`src/rtl/mem_access_unit.sv`:
```
// mem_access_unit: load/store unit bridging a CPU request port to big-endian data memory and UART MMIO.
module mem_access_unit #(
  parameter int ADDR_W = 12,
  parameter int MEM_LAT = 1,
  parameter logic [3:0] MMIO_TAG = 4'h8
) (
  input  logic              CLK,
  input  logic              reset,
  input  logic              req_valid,
  output logic              req_ready,
  input  logic              req_we,
  input  logic [1:0]        req_size,
  input  logic              req_signed,
  input  logic [31:0]       req_addr,
  input  logic [31:0]       req_wdata,
  output logic              resp_valid,
  output logic [31:0]       resp_rdata,
  output logic              resp_err,
  output logic              stall,
  output logic              mem_en,
  output logic [3:0]        mem_we,
  output logic [ADDR_W-1:0] mem_addr,
  output logic [31:0]       mem_wdata,
  input  logic [31:0]       mem_rdata,
  output logic [7:0]        uart_tx_data,
  output logic              uart_tx_valid,
  input  logic              uart_tx_ready,
  input  logic [7:0]        uart_rx_data,
  input  logic              uart_rx_valid,
  output logic              uart_rx_ready
);
  typedef enum logic [2:0] {IDLE, ISSUE, WAIT, TXHOLD, RESP} state_t;
  state_t state, state_n;
  logic we_q, sgn_q, err_q;
  logic [1:0] size_q;
  logic [2:0] cnt;
  logic [31:0] addr_q, wdata_q, rdata_q, mmio_rd, ld_data, shb;
  logic [15:0] ld_h;
  logic [3:0] lanes;
  logic mis, mmio, tx_wr, rx_rd;
  assign mis = size_q == 2'b11 || (size_q == 2'b01 && addr_q[0]) || (size_q == 2'b10 && addr_q[1:0] != 2'b00);
  assign mmio = addr_q[31:28] == MMIO_TAG;
  assign tx_wr = mmio && we_q && addr_q[3:0] == 4'h8;
  assign rx_rd = mmio && !we_q && addr_q[3:0] == 4'hC;
  assign mmio_rd = we_q ? 32'd0 :
                   addr_q[3:0] == 4'h0 ? {31'd0, uart_tx_ready} :
                   addr_q[3:0] == 4'h4 ? {31'd0, uart_rx_valid} :
                   addr_q[3:0] == 4'hC ? {24'd0, uart_rx_data} : 32'd0;
  // big-endian: byte offset 0 sits in the top lane, so shift right by (3 - offset) bytes
  assign shb = mem_rdata >> {~addr_q[1:0], 3'b000};
  assign ld_h = addr_q[1] ? mem_rdata[15:0] : mem_rdata[31:16];
  assign ld_data = size_q == 2'b00 ? {{24{sgn_q & shb[7]}}, shb[7:0]} :
                   size_q == 2'b01 ? {{16{sgn_q & ld_h[15]}}, ld_h} : mem_rdata;
  assign lanes = size_q == 2'b00 ? 4'b1000 >> addr_q[1:0] :
                 size_q == 2'b01 ? (addr_q[1] ? 4'b0011 : 4'b1100) : 4'b1111;
  assign mem_addr = addr_q[ADDR_W+1:2];
  assign mem_wdata = size_q == 2'b00 ? {4{wdata_q[7:0]}} :
                     size_q == 2'b01 ? {2{wdata_q[15:0]}} : wdata_q;
  assign uart_tx_data = wdata_q[7:0];
  assign req_ready = state == IDLE;
  assign stall = !req_ready;
  assign resp_valid = state == RESP;
  assign resp_rdata = resp_valid ? rdata_q : 32'd0;
  assign resp_err = resp_valid && err_q;
  always_ff @(posedge CLK) begin
    if (reset) state <= IDLE;
    else state <= state_n;
  end
  always_ff @(posedge CLK) begin
    if (state == IDLE && req_valid) begin
      we_q <= req_we;
      size_q <= req_size;
      sgn_q <= req_signed;
      addr_q <= req_addr;
      wdata_q <= req_wdata;
    end
    cnt <= state == WAIT ? cnt + 3'd1 : 3'd0;
    if (state == ISSUE) begin
      rdata_q <= (mis || !mmio) ? 32'd0 : mmio_rd;
      err_q <= mis;
    end
    if (state == WAIT) rdata_q <= ld_data;
  end
  always_comb begin
    state_n = state;
    mem_en = 1'b0;
    mem_we = 4'b0000;
    uart_tx_valid = 1'b0;
    uart_rx_ready = 1'b0;
    case (state)
      IDLE: state_n = req_valid ? ISSUE : IDLE;
      ISSUE:
        if (mis) state_n = RESP;
        else if (mmio) begin
          uart_tx_valid = tx_wr;
          uart_rx_ready = rx_rd;
          state_n = (tx_wr && !uart_tx_ready) ? TXHOLD : RESP;
        end else begin
          mem_en = 1'b1;
          mem_we = we_q ? lanes : 4'b0000;
          state_n = we_q ? RESP : WAIT;
        end
      WAIT: state_n = cnt == 3'(MEM_LAT - 1) ? RESP : WAIT;
      TXHOLD: begin
        uart_tx_valid = 1'b1;
        state_n = uart_tx_ready ? RESP : TXHOLD;
      end
      RESP: state_n = IDLE;
      default: state_n = IDLE;
    endcase
  end
endmodule

```
`config.mk`:
```
export PLATFORM = ihp-sg13g2
export DESIGN_NAME = mem_access_unit
export DESIGN_NICKNAME = d
export VERILOG_FILES = /design/src/rtl/mem_access_unit.sv
export SDC_FILE = /design/constraint.sdc
export NUM_CORES = 1
export LEC_CHECK = 0
export ABC_CLOCK_PERIOD_IN_PS = 1500
export BUFFER_PORTS_ARGS = -buffer_cell sg13g2_buf_4
export CORE_ASPECT_RATIO = 1.75
export CORE_MARGIN = 20
export CORE_UTILIZATION = 51
export CTS_CLUSTER_DIAMETER = 200
export CTS_CLUSTER_SIZE = 8
export DETAILED_ROUTE_END_ITERATION = 12
export PLACE_DENSITY = 0.89
export SETUP_SLACK_MARGIN = 0.02
export SLEW_MARGIN = 15
export SYNTH_ARGS = -nofsm -noshare
export SYNTH_HDL_FRONTEND = slang
export SYNTH_SLANG_ARGS = --single-unit
```
`constraint.sdc`:
```
create_clock -name CLK -period 1.5 [get_ports CLK]
set_input_delay 0.225 -clock CLK [delete_from_list [all_inputs] [get_ports CLK]]
set_output_delay 0.225 -clock CLK [all_outputs]
set_load 0.02 [all_outputs]
```
# ---- Word level (Yosys, flattened, before mapping)
# Index checks and enable logic that the tools add are counted.
dict set report word_totals {
  output_inout_bits 95
  register_bits 107
  word_cells 85
}
dict set report classes {
  muxes 37
  shifts 2
  n_eq_ne 11
  reduce_logical 22
  bitwise 3
  addsub 1
}
# cell n
set op_table {}
lappend op_table {{$mux W32} 7}
lappend op_table {{$mux W8} 5}
lappend op_table {{$shr A32 B5 Y8} 1}
lappend op_table {{$mux W4} 7}
lappend op_table {{$mux W3} 6}
lappend op_table {{$mux W16} 1}
lappend op_table {{$eq A4 B4 Y1 const B} 3}
lappend op_table {{$pmux W3 S4} 1}
lappend op_table {{$logic_and A1 B1 Y1} 9}
lappend op_table {{$mux W1} 9}
lappend op_table {{$eq A3 B2 Y1 const B} 2}
lappend op_table {{$logic_not A3 Y1} 2}
lappend op_table {{$eq A2 B2 Y1 const B} 2}
lappend op_table {{$eq A4 B3 Y1 const B} 1}
lappend op_table {{$logic_not A1 Y1} 4}
lappend op_table {{$logic_not A4 Y1} 1}
lappend op_table {{$reduce_bool A2 Y1} 2}
lappend op_table {{$shr A4 B2 Y4 const A} 1}
lappend op_table {{$add A3 B1 Y3 const B} 1}
lappend op_table {{$eq A3 B1 Y1 const B} 1}
lappend op_table {{$eq A3 B3 Y1 const B} 1}
lappend op_table {{$logic_or A1 B1 Y1} 3}
lappend op_table {{$and A1 B1 Y1} 2}
lappend op_table {{$eq A2 B1 Y1 const B} 1}
lappend op_table {{3 further kinds} 3}

# ---- Longest topological paths before layout
# Gate-level depths: netlist of run 1.
dict set report logic_depth {
  ltp_word 8
  ltp_mapped 8
  mapped_depth_nobuf 5
}

# ---- Least setup slack after synthesis of run 1
# No wires, ideal clock.
dict set report synth_timing {
  path_kind {reg-to-output}
  startpoint {register addr_q[1]}
  endpoint {output port mem_we[0]}
  stages_incl_launch_ff 7
  slack_ns -0.047
  arrival_time_ns 1.322
  path_cell_list {dfrbpq_1 buf_16 o21ai_1 a21oi_2 nor4_1 nand2_1 nor2_1}
}
dict set report synth_via {
  elab_chain_len 7
  word_cells_on_any_way 11
  classes_between {shift: 1; mux: 7; reduce/logical: 3}
}
# element line
set synth_rtl {}
lappend synth_rtl {{from (decl)} 37} ;# logic [31:0] addr_q, wdata_q, rdata_q, mmio_rd, ld_data, shb;
lappend synth_rtl {{from (signal assigned)} 74} ;# addr_q <= req_addr;
lappend synth_rtl {{$mux W4 (2 in series)} 55} ;# size_q == 2'b01 ? (addr_q[1] ? 4'b0011 : 4'b1100) : 4'b1111;
lappend synth_rtl {{$mux W4} 54} ;# assign lanes = size_q == 2'b00 ? 4'b1000 >> addr_q[1:0] :
lappend synth_rtl {{$mux W4} 100} ;# mem_we = we_q ? lanes : 4'b0000;
lappend synth_rtl {{$mux W4} 94} ;# else if (mmio) begin
lappend synth_rtl {{$mux W4 (*)} 93} ;# if (mis) state_n = RESP;
lappend synth_rtl {{$mux W4 (*)} 90} ;# case (state)
lappend synth_rtl {{to (decl)} 21} ;# output logic [3:0] mem_we,
# Every way passes the cells marked *; elsewhere a longest branch is shown, timed or not.

# ---- Worst setup path after layout of run 1
# Ends and elaborated chain as after synthesis.

==> results of run 1 <==
routing by layer:
layer / global-route usage [%] / up-vias
Metal1: - / 2289
Metal2: 28.8 / 2005
Metal3: 14.5 / 180
Metal5: 0 / -
Metal4: 0.578 / 0
through the flow:
stage	std cells	hold slack, ns
2_1_floorplan	587	0.271
3_3_place_gp	768	0.283
6_report	797	0.116
5_1_grt	797	0.0799
3_5_place_dp	768	0.305
4_1_cts	793	0.0891
final cells by class:
type,instances,area share [%]
sequential,93,34.3
multi-input combinational,332,29.1
timing repair buffer,251,25.3
clock buffer,17,5.64
tie,93,5.08
inverter,8,0.328
clock inverter,3,0.123
what timing repair did:
item | 4_1_cts | 5_1_grt
pin swaps | 4 | 10
setup buffers | 5 | 4
cloned | 0 | 0
gates resized for setup | 11 | 25
endpoints found under the setup margin | 42 | 58
worst max-delay path, cell delays in order, from the launching register on:
cell and delay, ns:
dfrbpq_2 0.20, o21ai_1 0.13, a21oi_2 0.11, nor4_2 0.19, nand2_2 0.14, nor2_2 0.10
buf_8 0.10
logic make-up after synthesis:
group	Yosys count	synth area share, %
simple gates	153	14.8
compound gates	102	12.1
flops	93	50.7
mux	74	15.2
buf+inv	69	6.66
xor+xnor	3	0.484
other cells	1	0.0807
how the worst max path moves through the flow:
stage,end,slack [ns]
2_1_floorplan,mem_we[0],0.12
3_3_place_gp,mem_wdata[21],0.24
3_5_place_dp,rdata_q[0]$_DFFE_PP_,0.19
4_1_cts,mem_we[0],0.003
5_1_grt,mem_we[0],-0.07
6_report,mem_we[0],0.01
cell usage after synthesis (7+ instances only):
master and count:
a21o_1 22, a21oi_1 24, a22oi_1 37, and2_1 51
buf_1 48, buf_4 7, dfrbpq_1 93, inv_1 8
mux2_1 73, nand2_1 41, nand3_1 8, nor2_1 18
o21ai_1 16, or2_1 10
cells in the final DEF, fill, tap and decap left out, drive strengths merged:
| cell | Yosys | layout |
|---|---|---|
| a21o | 22 | 22 |
| a21oi | 25 | 25 |
| a221oi | 2 | 2 |
| a22oi | 37 | 37 |
| and2 | 51 | 51 |
| buf | 61 | 268 |
| dfrbpq | 93 | 93 |
| inv | 8 | 11 |
| mux2 | 73 | 73 |
| mux4 | 1 | 1 |
| nand2 | 41 | 41 |
| nand2b | 6 | 6 |
| nand3 | 8 | 8 |
| nand4 | 1 | 1 |
| nor2 | 21 | 21 |
| nor2b | 2 | 2 |
| nor3 | 6 | 6 |
| nor4 | 4 | 4 |
| o21ai | 16 | 16 |
| or2 | 10 | 10 |
| or3 | 1 | 1 |
| or4 | 2 | 2 |
| tiehi | 1 | 93 |
| xnor2 | 1 | 1 |
| xor2 | 2 | 2 |
sequential cells by signal, summed over array words and instances, names as in the netlist:
| signal | count |
|---|---|
| cnt | 3 |
| wdata_q | 32 |
| addr_q | 18 |
| err_q | 1 |
| sgn_q | 1 |
| state | 3 |
| rdata_q | 32 |
| size_q | 2 |
| we_q | 1 |
power breakdown:
group	switching, W	total (W)	internal, W
clock	0.000733	0.00233	0.00160
combinational	0.00101	0.00214	0.00113
sequential	0.000230	0.00418	0.00395
total	0.00197	0.00865	0.00668
==> impl_metrics.yaml, run 1 <==
worst_setup_path:
  critPathLaunchType: "register"
  worstSetupEndpointType: "primary output"
  regToRegSetupSlack_ns: 0.11
  cp-startpoint: "addr_q[1]$_DFFE_PP_"
  r2r-end: "rdata_q[3]$_DFFE_PP_"
  reg2regPathDepth: 8
  criticalPathCategory: "register to primary output"
  cp.required_ns: 1.27
  r2r-start: "size_q[1]$_DFFE_PP_"
  crit_fanout: 5
  arrival_ns: 1.26
floorplan:
  die_h_microns: 216
  n_tap_cell: 0
  fp.dieW_microns: 140
  start_util_pct: 52.9
  dieArea_sq_um: 30300
  rows: 45
  core_area_sq_um: 17000
  top_level_ports: 208
sta:
  tightest_slew_ns: 0.402
  rsz0062_at_grt: "true"
  hold_viol: 0
  relSlewSlack_pct: 84.0
  fin_ws_ns: 0.0147
  drv_fanout: 1
  period_share_pct: 99.0
  fin_skew_ns: 0.00668
  drv_slew: 0
  final-setup-viol-count: 0
  max_freq_ghz: 0.673
  min_period_ns: 1.49
  fin_tns_setup_ns: 0
outcome:
  violations: "fanout limit"
  status: "finished, violations left"
placement:
  place_ws_ns: 0.192
  placed_area_sq_um: 12300
  portBuffers: 193
  dp_hpwl_microns: 19200
  gp_congestion: 0.617
logic_synthesis:
  ys_seq_elements: 93
  yosysWarningCount: 1
  ys_seq_area_share_pct: 50.7
  synth_largest_area_cell: "dfrbpq_1"
  synth_area_leaders: "dfrbpq_1 (51%), mux2_1 (15%), and2_1 (5.1%)"
  syn_area_per_cell_sq_um: 18.2
  synth_ff_type: "dfrbpq_1"
  syn-cell-area_sq_um: 8990
  synth.distinct_cells: 34
  synth_cells: 495
  synth_top_area_share_pct: 50.7
power:
  ir_drop_v: 0.0105
  leakage_nw: 367
  p_total_w: 0.00865
  cellPowerDensity_nw_per_um2: 651
clocking:
  cts_htree_levels: 4
  cts_buffer_depth: 2
  numCtsBuffers: 17
  clk_latency_ns: 0.30
  holdBufCountCts: 0
  cts.sinks: 93
  cts_tree: "done"
  clockRootBuffer: "buf_8"
  cts.clk_slew.worst_paths_ns: 0.03
route:
  wl_per_cell_microns: 29.1
  dr.first_iter.drc_count: 273
  drtAntennaViolNets: 0
  route.top_layer_used: "Metal4"
  vias_per_cell: 5.61
  first_pass_iters: 4
  wirelength_microns: 23200
  drc: 0
  vias: 4474
  wl_metal3_microns: 9500
  metal2Wirelength_microns: 12400
  dr_wl_metal4_microns: 1280
cells_and_area:
  num-fill-cells: 633
  area_growth_pct: 47.8
  postLayoutCellArea_sq_um: 13300
  final_core_util_pct: 78.3
  diodes: 0
  multiInputGateArea_sq_um: 3870
  nets: 909
  seq_area_sq_um: 4570
  drive_gt1_share_pct: 31.5
job:
  cap_violations: 0
grt:
  grt_pass1_vias: 4477
  grt_usage_pct: 10.5
  grt_remaining_overflow: 0
  grt_pass1_wl_microns: 34000
  grt_max_degree: 17
  antenna_found_initial: 0
hold_path:
  holdPathStages: 2
  hold_class: "input pin to register"
  min_from: "uart_rx_data[7]"
  min_to: "rdata_q[7]$_DFFE_PP_"
No activity file was read; power rests on OpenSTA's default activity.
==> run 2: changes to the inputs <==
Settings changed: BUFFER_PORTS_ARGS -buffer_cell sg13g2_buf_4 to -buffer_cell sg13g2_buf_2.
==> run 2 against run 1 <==
  * The run still ends with fanout limit unresolved
  * Die area did not move
  * Sequential share of layout area increased by 3.2 points
  * Highest routed layer is now Metal5
  * Core utilization shrank 6.7 points
  * Critical path type unchanged
  * Clock skew is essentially flat
  * Via count decreased by 1.5%
  * Clock power barely moved
  * Routed wire length decreased by 3.4%
==> impl_metrics.yaml, run 2 (same netlist as run 1, synthesis figures left out) <==
sta:
  fin_tns_setup_ns: 0
  rsz0062_at_grt: "true"
  hold_viol: 0
  drv_slew: 0
  fin_skew_ns: 0.00699
  max_freq_ghz: 0.696
  period_share_pct: 95.8
  relSlewSlack_pct: 90.7
  drv_fanout: 1
  min_period_ns: 1.44
  tightest_slew_ns: 0.232
  final-setup-viol-count: 0
floorplan:
  die_h_microns: 216
  fp.dieW_microns: 140
  dieArea_sq_um: 30300
  n_tap_cell: 0
  top_level_ports: 208
  rows: 45
  core_area_sq_um: 17000
  start_util_pct: 52.9
outcome:
  status: "finished, violations left"
  violations: "fanout limit"
cells_and_area:
  multiInputGateArea_sq_um: 3860
  layout_commonest_cell: "buf_2"
  diodes: 0
  nets: 907
  area_growth_pct: 35.1
  final_cell_mix: "buf_2 (202), tiehi (93), dfrbpq_1 (87)"
  top_regs: "rdata_q x32, wdata_q x32, addr_q x18"
  num-fill-cells: 758
  drive_gt1_share_pct: 30.9
  final_cells: 795
  seq_area_sq_um: 4570
route:
  vias_per_cell: 5.54
  first_pass_iters: 4
  dr.first_iter.drc_count: 268
  drc: 0
  wirelength_microns: 22400
  vias: 4405
  wl_per_cell_microns: 28.2
  drtAntennaViolNets: 0
clocking:
  cts_htree_levels: 4
  cts_tree: "done"
  clockRootBuffer: "buf_8"
  cts.sinks: 93
  cts.clk_slew.worst_paths_ns: 0.03
  holdBufCountCts: 0
  numCtsBuffers: 17
  cts_buffer_depth: 2
  clk_latency_ns: 0.30
placement:
  dp_cells: 768
  portBuffers: 193
  dp_hpwl_microns: 18800
  gp_congestion: 0.612
grt:
  grt_usage_pct: 10.1
  grt_max_degree: 17
  grt_pass1_wl_microns: 32600
  grt_pass1_vias: 4493
  grt_remaining_overflow: 0
  antenna_found_initial: 0
worst_setup_path:
  cp.required_ns: 1.27
  arrival_ns: 1.21
  critPathLaunchType: "register"
  worstSetupEndpointType: "primary output"
  crit_fanout: 4
  criticalPathCategory: "register to primary output"
power:
  cellPowerDensity_nw_per_um2: 689
  ir_drop_v: 0.00709
  leakage_nw: 398
job:
  cap_violations: 0
hold_path:
  hold_class: "input pin to register"
==> run 2: cell count changes in the layout (fill, tap and decap cells not counted) <==
cell	delta
buf_1	+2
buf_8	-5
dfrbpq_1	-1
buf_2	+192
nor2_1	+3
nor2_2	-3
buf_4	-191
inv_2	+1
inv_1	-1
dfrbpq_2	+1
==> run 2: final cells by class <==
type | count | share of cell area (%)
tie | 93 | 5.56
timing repair buffer | 249 | 18.4
clock buffer | 17 | 6.17
clock inverter | 3 | 0.134
sequential | 93 | 37.6
inverter | 8 | 0.373
multi-input combinational | 332 | 31.8
==> run 2: critical path, cell delays in order, from the launching register on <==
cell and delay [ns]:
dfrbpq_1 0.18, or2_1 0.14, or4_1 0.26, nor3_2 0.12, nor2_1 0.05, nor2_1 0.06
buf_2 0.11
==> run 2: what timing repair did <==
action	CTS	global route
endpoints found under the hold margin	0	0
setup endpoints to repair	47	43
pin swaps	1	9
setup buffers	0	7
resized for setup	8	20
gates cloned	0	0
==> run 2: power by group <==
group / switching (W) / internal, W
clock: 0.000745 / 0.00160
combinational: 0.000975 / 0.000879
sequential: 0.000222 / 0.00395
==> run 2: worst paths after layout <==
kind                           endpoint  cells past startpoint  slack [ns]            startpoint
setup / recovery          uart_tx_valid                      6        0.06  addr_q[29]$_DFFE_PP_
hold / removal    wdata_q[13]$_DFFE_PP_                      2        0.12         req_wdata[13]
setup reg to reg   rdata_q[2]$_DFFE_PP_                      8        0.17   size_q[1]$_DFFE_PP_
hold reg to reg       cnt[0]$_SDFF_PN0_                      1        0.30     cnt[0]$_SDFF_PN0_
==> run 2: per-stage QoR <==
| step | power (W) | cell area (sq um) | worst slack, ns | hold slack [ns] | util (%) |
|---|---|---|---|---|---|
| after global routing | 0.00868 | 12100 | -0.00617 | 0.0961 | 71.5 |
| after CTS | 0.00835 | 12000 | 0.0186 | 0.0987 | 70.8 |
| after detailed placement | 0.00599 | 11200 | 0.132 | 0.292 | 66.2 |
| after global placement | 0.00591 | 11200 | 0.199 | 0.285 | 66.2 |
| after floorplan | 0.00539 | 9670 | 0.123 | 0.271 | - |
| final | 0.00837 | 12100 | 0.0633 | 0.119 | 71.5 |
==> run 2: metal layers <==
layer / track usage, % / wire [microns] / vias up
Metal5: 0 / 28 / -
Metal4: 1.11 / 1380 / 2
Metal3: 13.9 / 9100 / 166
Metal2: 27.1 / 11900 / 1960
Metal1: - / - / 2277
==> run 3: changes to the inputs <==
Settings changed: BUFFER_PORTS_ARGS -buffer_cell sg13g2_buf_2 to not set, CORE_UTILIZATION 51 to 62, DONT_BUFFER_PORTS set to 1, HOLD_SLACK_MARGIN set to 0.02, PLACE_DENSITY 0.89 to 0.87.
==> run 3 against run 2 <==
  * The run still ends with fanout limit unresolved
  * Via count decreased by 11%
  * Global-route usage increased by 0.44 points
  * Combinational power decreased by 23%
  * Critical endpoint is now uart_rx_ready
==> impl_metrics.yaml, run 3 (same netlist as run 1, synthesis figures left out) <==
outcome:
  status: "finished, violations left"
  violations: "fanout limit"
floorplan:
  top_level_ports: 208
  rows: 41
  fp.dieW_microns: 131
  die_h_microns: 199
  core_area_sq_um: 14100
  dieArea_sq_um: 26100
  start_util_pct: 63.9
  n_tap_cell: 0
sta:
  min_period_ns: 1.44
  drv_fanout: 1
  relSlewSlack_pct: 86.2
  drv_slew: 0
  hold_viol: 0
  fin_ws_ns: 0.0587
  final-setup-viol-count: 0
  fin_skew_ns: 0.0108
  tightest_slew_ns: 0.346
  max_freq_ghz: 0.694
  rsz0062_at_grt: "true"
  period_share_pct: 96.1
cells_and_area:
  drive_gt1_share_pct: 13.0
  final_cells: 621
  final_core_util_pct: 75.7
  nets: 733
  diodes: 0
  final_cell_mix: "tiehi (93), dfrbpq_1 (87), mux2_1 (73)"
  layout_commonest_cell: "tiehi"
  area_growth_pct: 18.4
  top_regs: "rdata_q x32, wdata_q x32, addr_q x18"
worst_setup_path:
  worstSetupEndpointType: "primary output"
  criticalPathCategory: "register to primary output"
  crit_fanout: 5
  critPathLaunchType: "register"
  cp.required_ns: 1.27
  arrival_ns: 1.22
route:
  vias: 3927
  wl_per_cell_microns: 32.5
  drc: 0
  first_pass_iters: 4
  dr.first_iter.drc_count: 304
  drtAntennaViolNets: 0
  vias_per_cell: 6.32
  wirelength_microns: 20200
power:
  ir_drop_v: 0.00717
  cellPowerDensity_nw_per_um2: 755
  leakage_nw: 294
clocking:
  cts.clk_slew.worst_paths_ns: 0.03
  numCtsBuffers: 17
  clk_latency_ns: 0.30
  clockRootBuffer: "buf_8"
  cts_tree: "done"
  cts_buffer_depth: 2
  cts_htree_levels: 4
  cts.sinks: 93
grt:
  grt_usage_pct: 10.5
  grt_pass1_vias: 3743
  antenna_found_initial: 0
  grt_pass1_wl_microns: 29000
  grt_remaining_overflow: 0
  grt_max_degree: 17
placement:
  place_ws_ns: 0.140
  dp_cells: 586
  dp_hpwl_microns: 16500
  portBuffers: 0
  gp_congestion: 0.640
hold_path:
  hold_class: "input pin to register"
job:
  cap_violations: 0
-- run 3: changes by cell type in the layout (fill, tap and decap cells not counted) --
cell	delta
and2_1	-10
and2_2	+10
buf_1	+4
buf_2	-179
buf_4	-4
buf_8	+5
inv_1	+1
inv_2	-1
nor2_1	-3
nor2_2	+3
nor3_1	-1
nor3_2	+1
-- run 3: where the power goes --
| part | total (W) | switching, W | internal (W) |
|---|---|---|---|
| logic | 0.00143 | 0.000773 | 0.000657 |
| clock network | 0.00233 | 0.000728 | 0.00160 |
| registers | 0.00428 | 0.000330 | 0.00395 |
-- run 3: through the flow --
| stage | power (W) | setup TNS [ns] | area, sq um | hold WS (ns) |
|---|---|---|---|---|
| floorplan | 0.00539 | 0 | 9670 | 0.271 |
| global placement | 0.00559 | 0 | 9610 | 0.290 |
| detailed placement | 0.00565 | 0 | 9610 | 0.295 |
| CTS | 0.00802 | -0.0308 | 10500 | 0.0278 |
| global route | 0.00832 | -0.0186 | 10600 | 0.0222 |
| finish | 0.00804 | 0 | 10600 | 0.0520 |
-- run 3: per-layer routing --
layer   global-route usage [%]  vias up  wire length [microns]
Metal1                       -     1933                      -
Metal3                    15.5      183                   8750
Metal2                    27.9     1811                  10300
Metal4                   0.402        0                   1110
Metal5                       0        -                      0
-- run 3: critical path: stages, from the launching register on --
cell,delay (ns)
dfrbpq_2,0.20
nand2b_1,0.10
or4_1,0.23
buf_1,0.09
nor4_2,0.15
buf_2,0.16
-- run 3: layout make-up --
cell class | count | area, sq um
clock buffer | 17 | 749
clock inverter | 3 | 16.3
fill | 568 | 3410
inverter | 8 | 43.5
multi-input combinational | 332 | 3900
sequential | 93 | 4570
tie | 93 | 675
timing repair buffer | 75 | 699
-- run 3: path summary, 6_finish.rpt --
path	start	endpoint	slack [ns]	depth (start not counted)
min reg2reg	cnt[0]$_SDFF_PN0_	cnt[0]$_SDFF_PN0_	0.30	1
max	addr_q[0]$_DFFE_PP_	uart_rx_ready	0.06	5
max reg2reg	state[1]$_SDFF_PP0_	rdata_q[1]$_DFFE_PP_	0.13	5
min	uart_rx_data[7]	rdata_q[7]$_DFFE_PP_	0.05	1
-- run 3: what timing repair did --
action,4_1_cts,5_1_grt
gates resized for setup,21,21
endpoints found under the setup margin,38,47
hold buffers,0,0
pin swaps,6,11
setup buffers,6,9
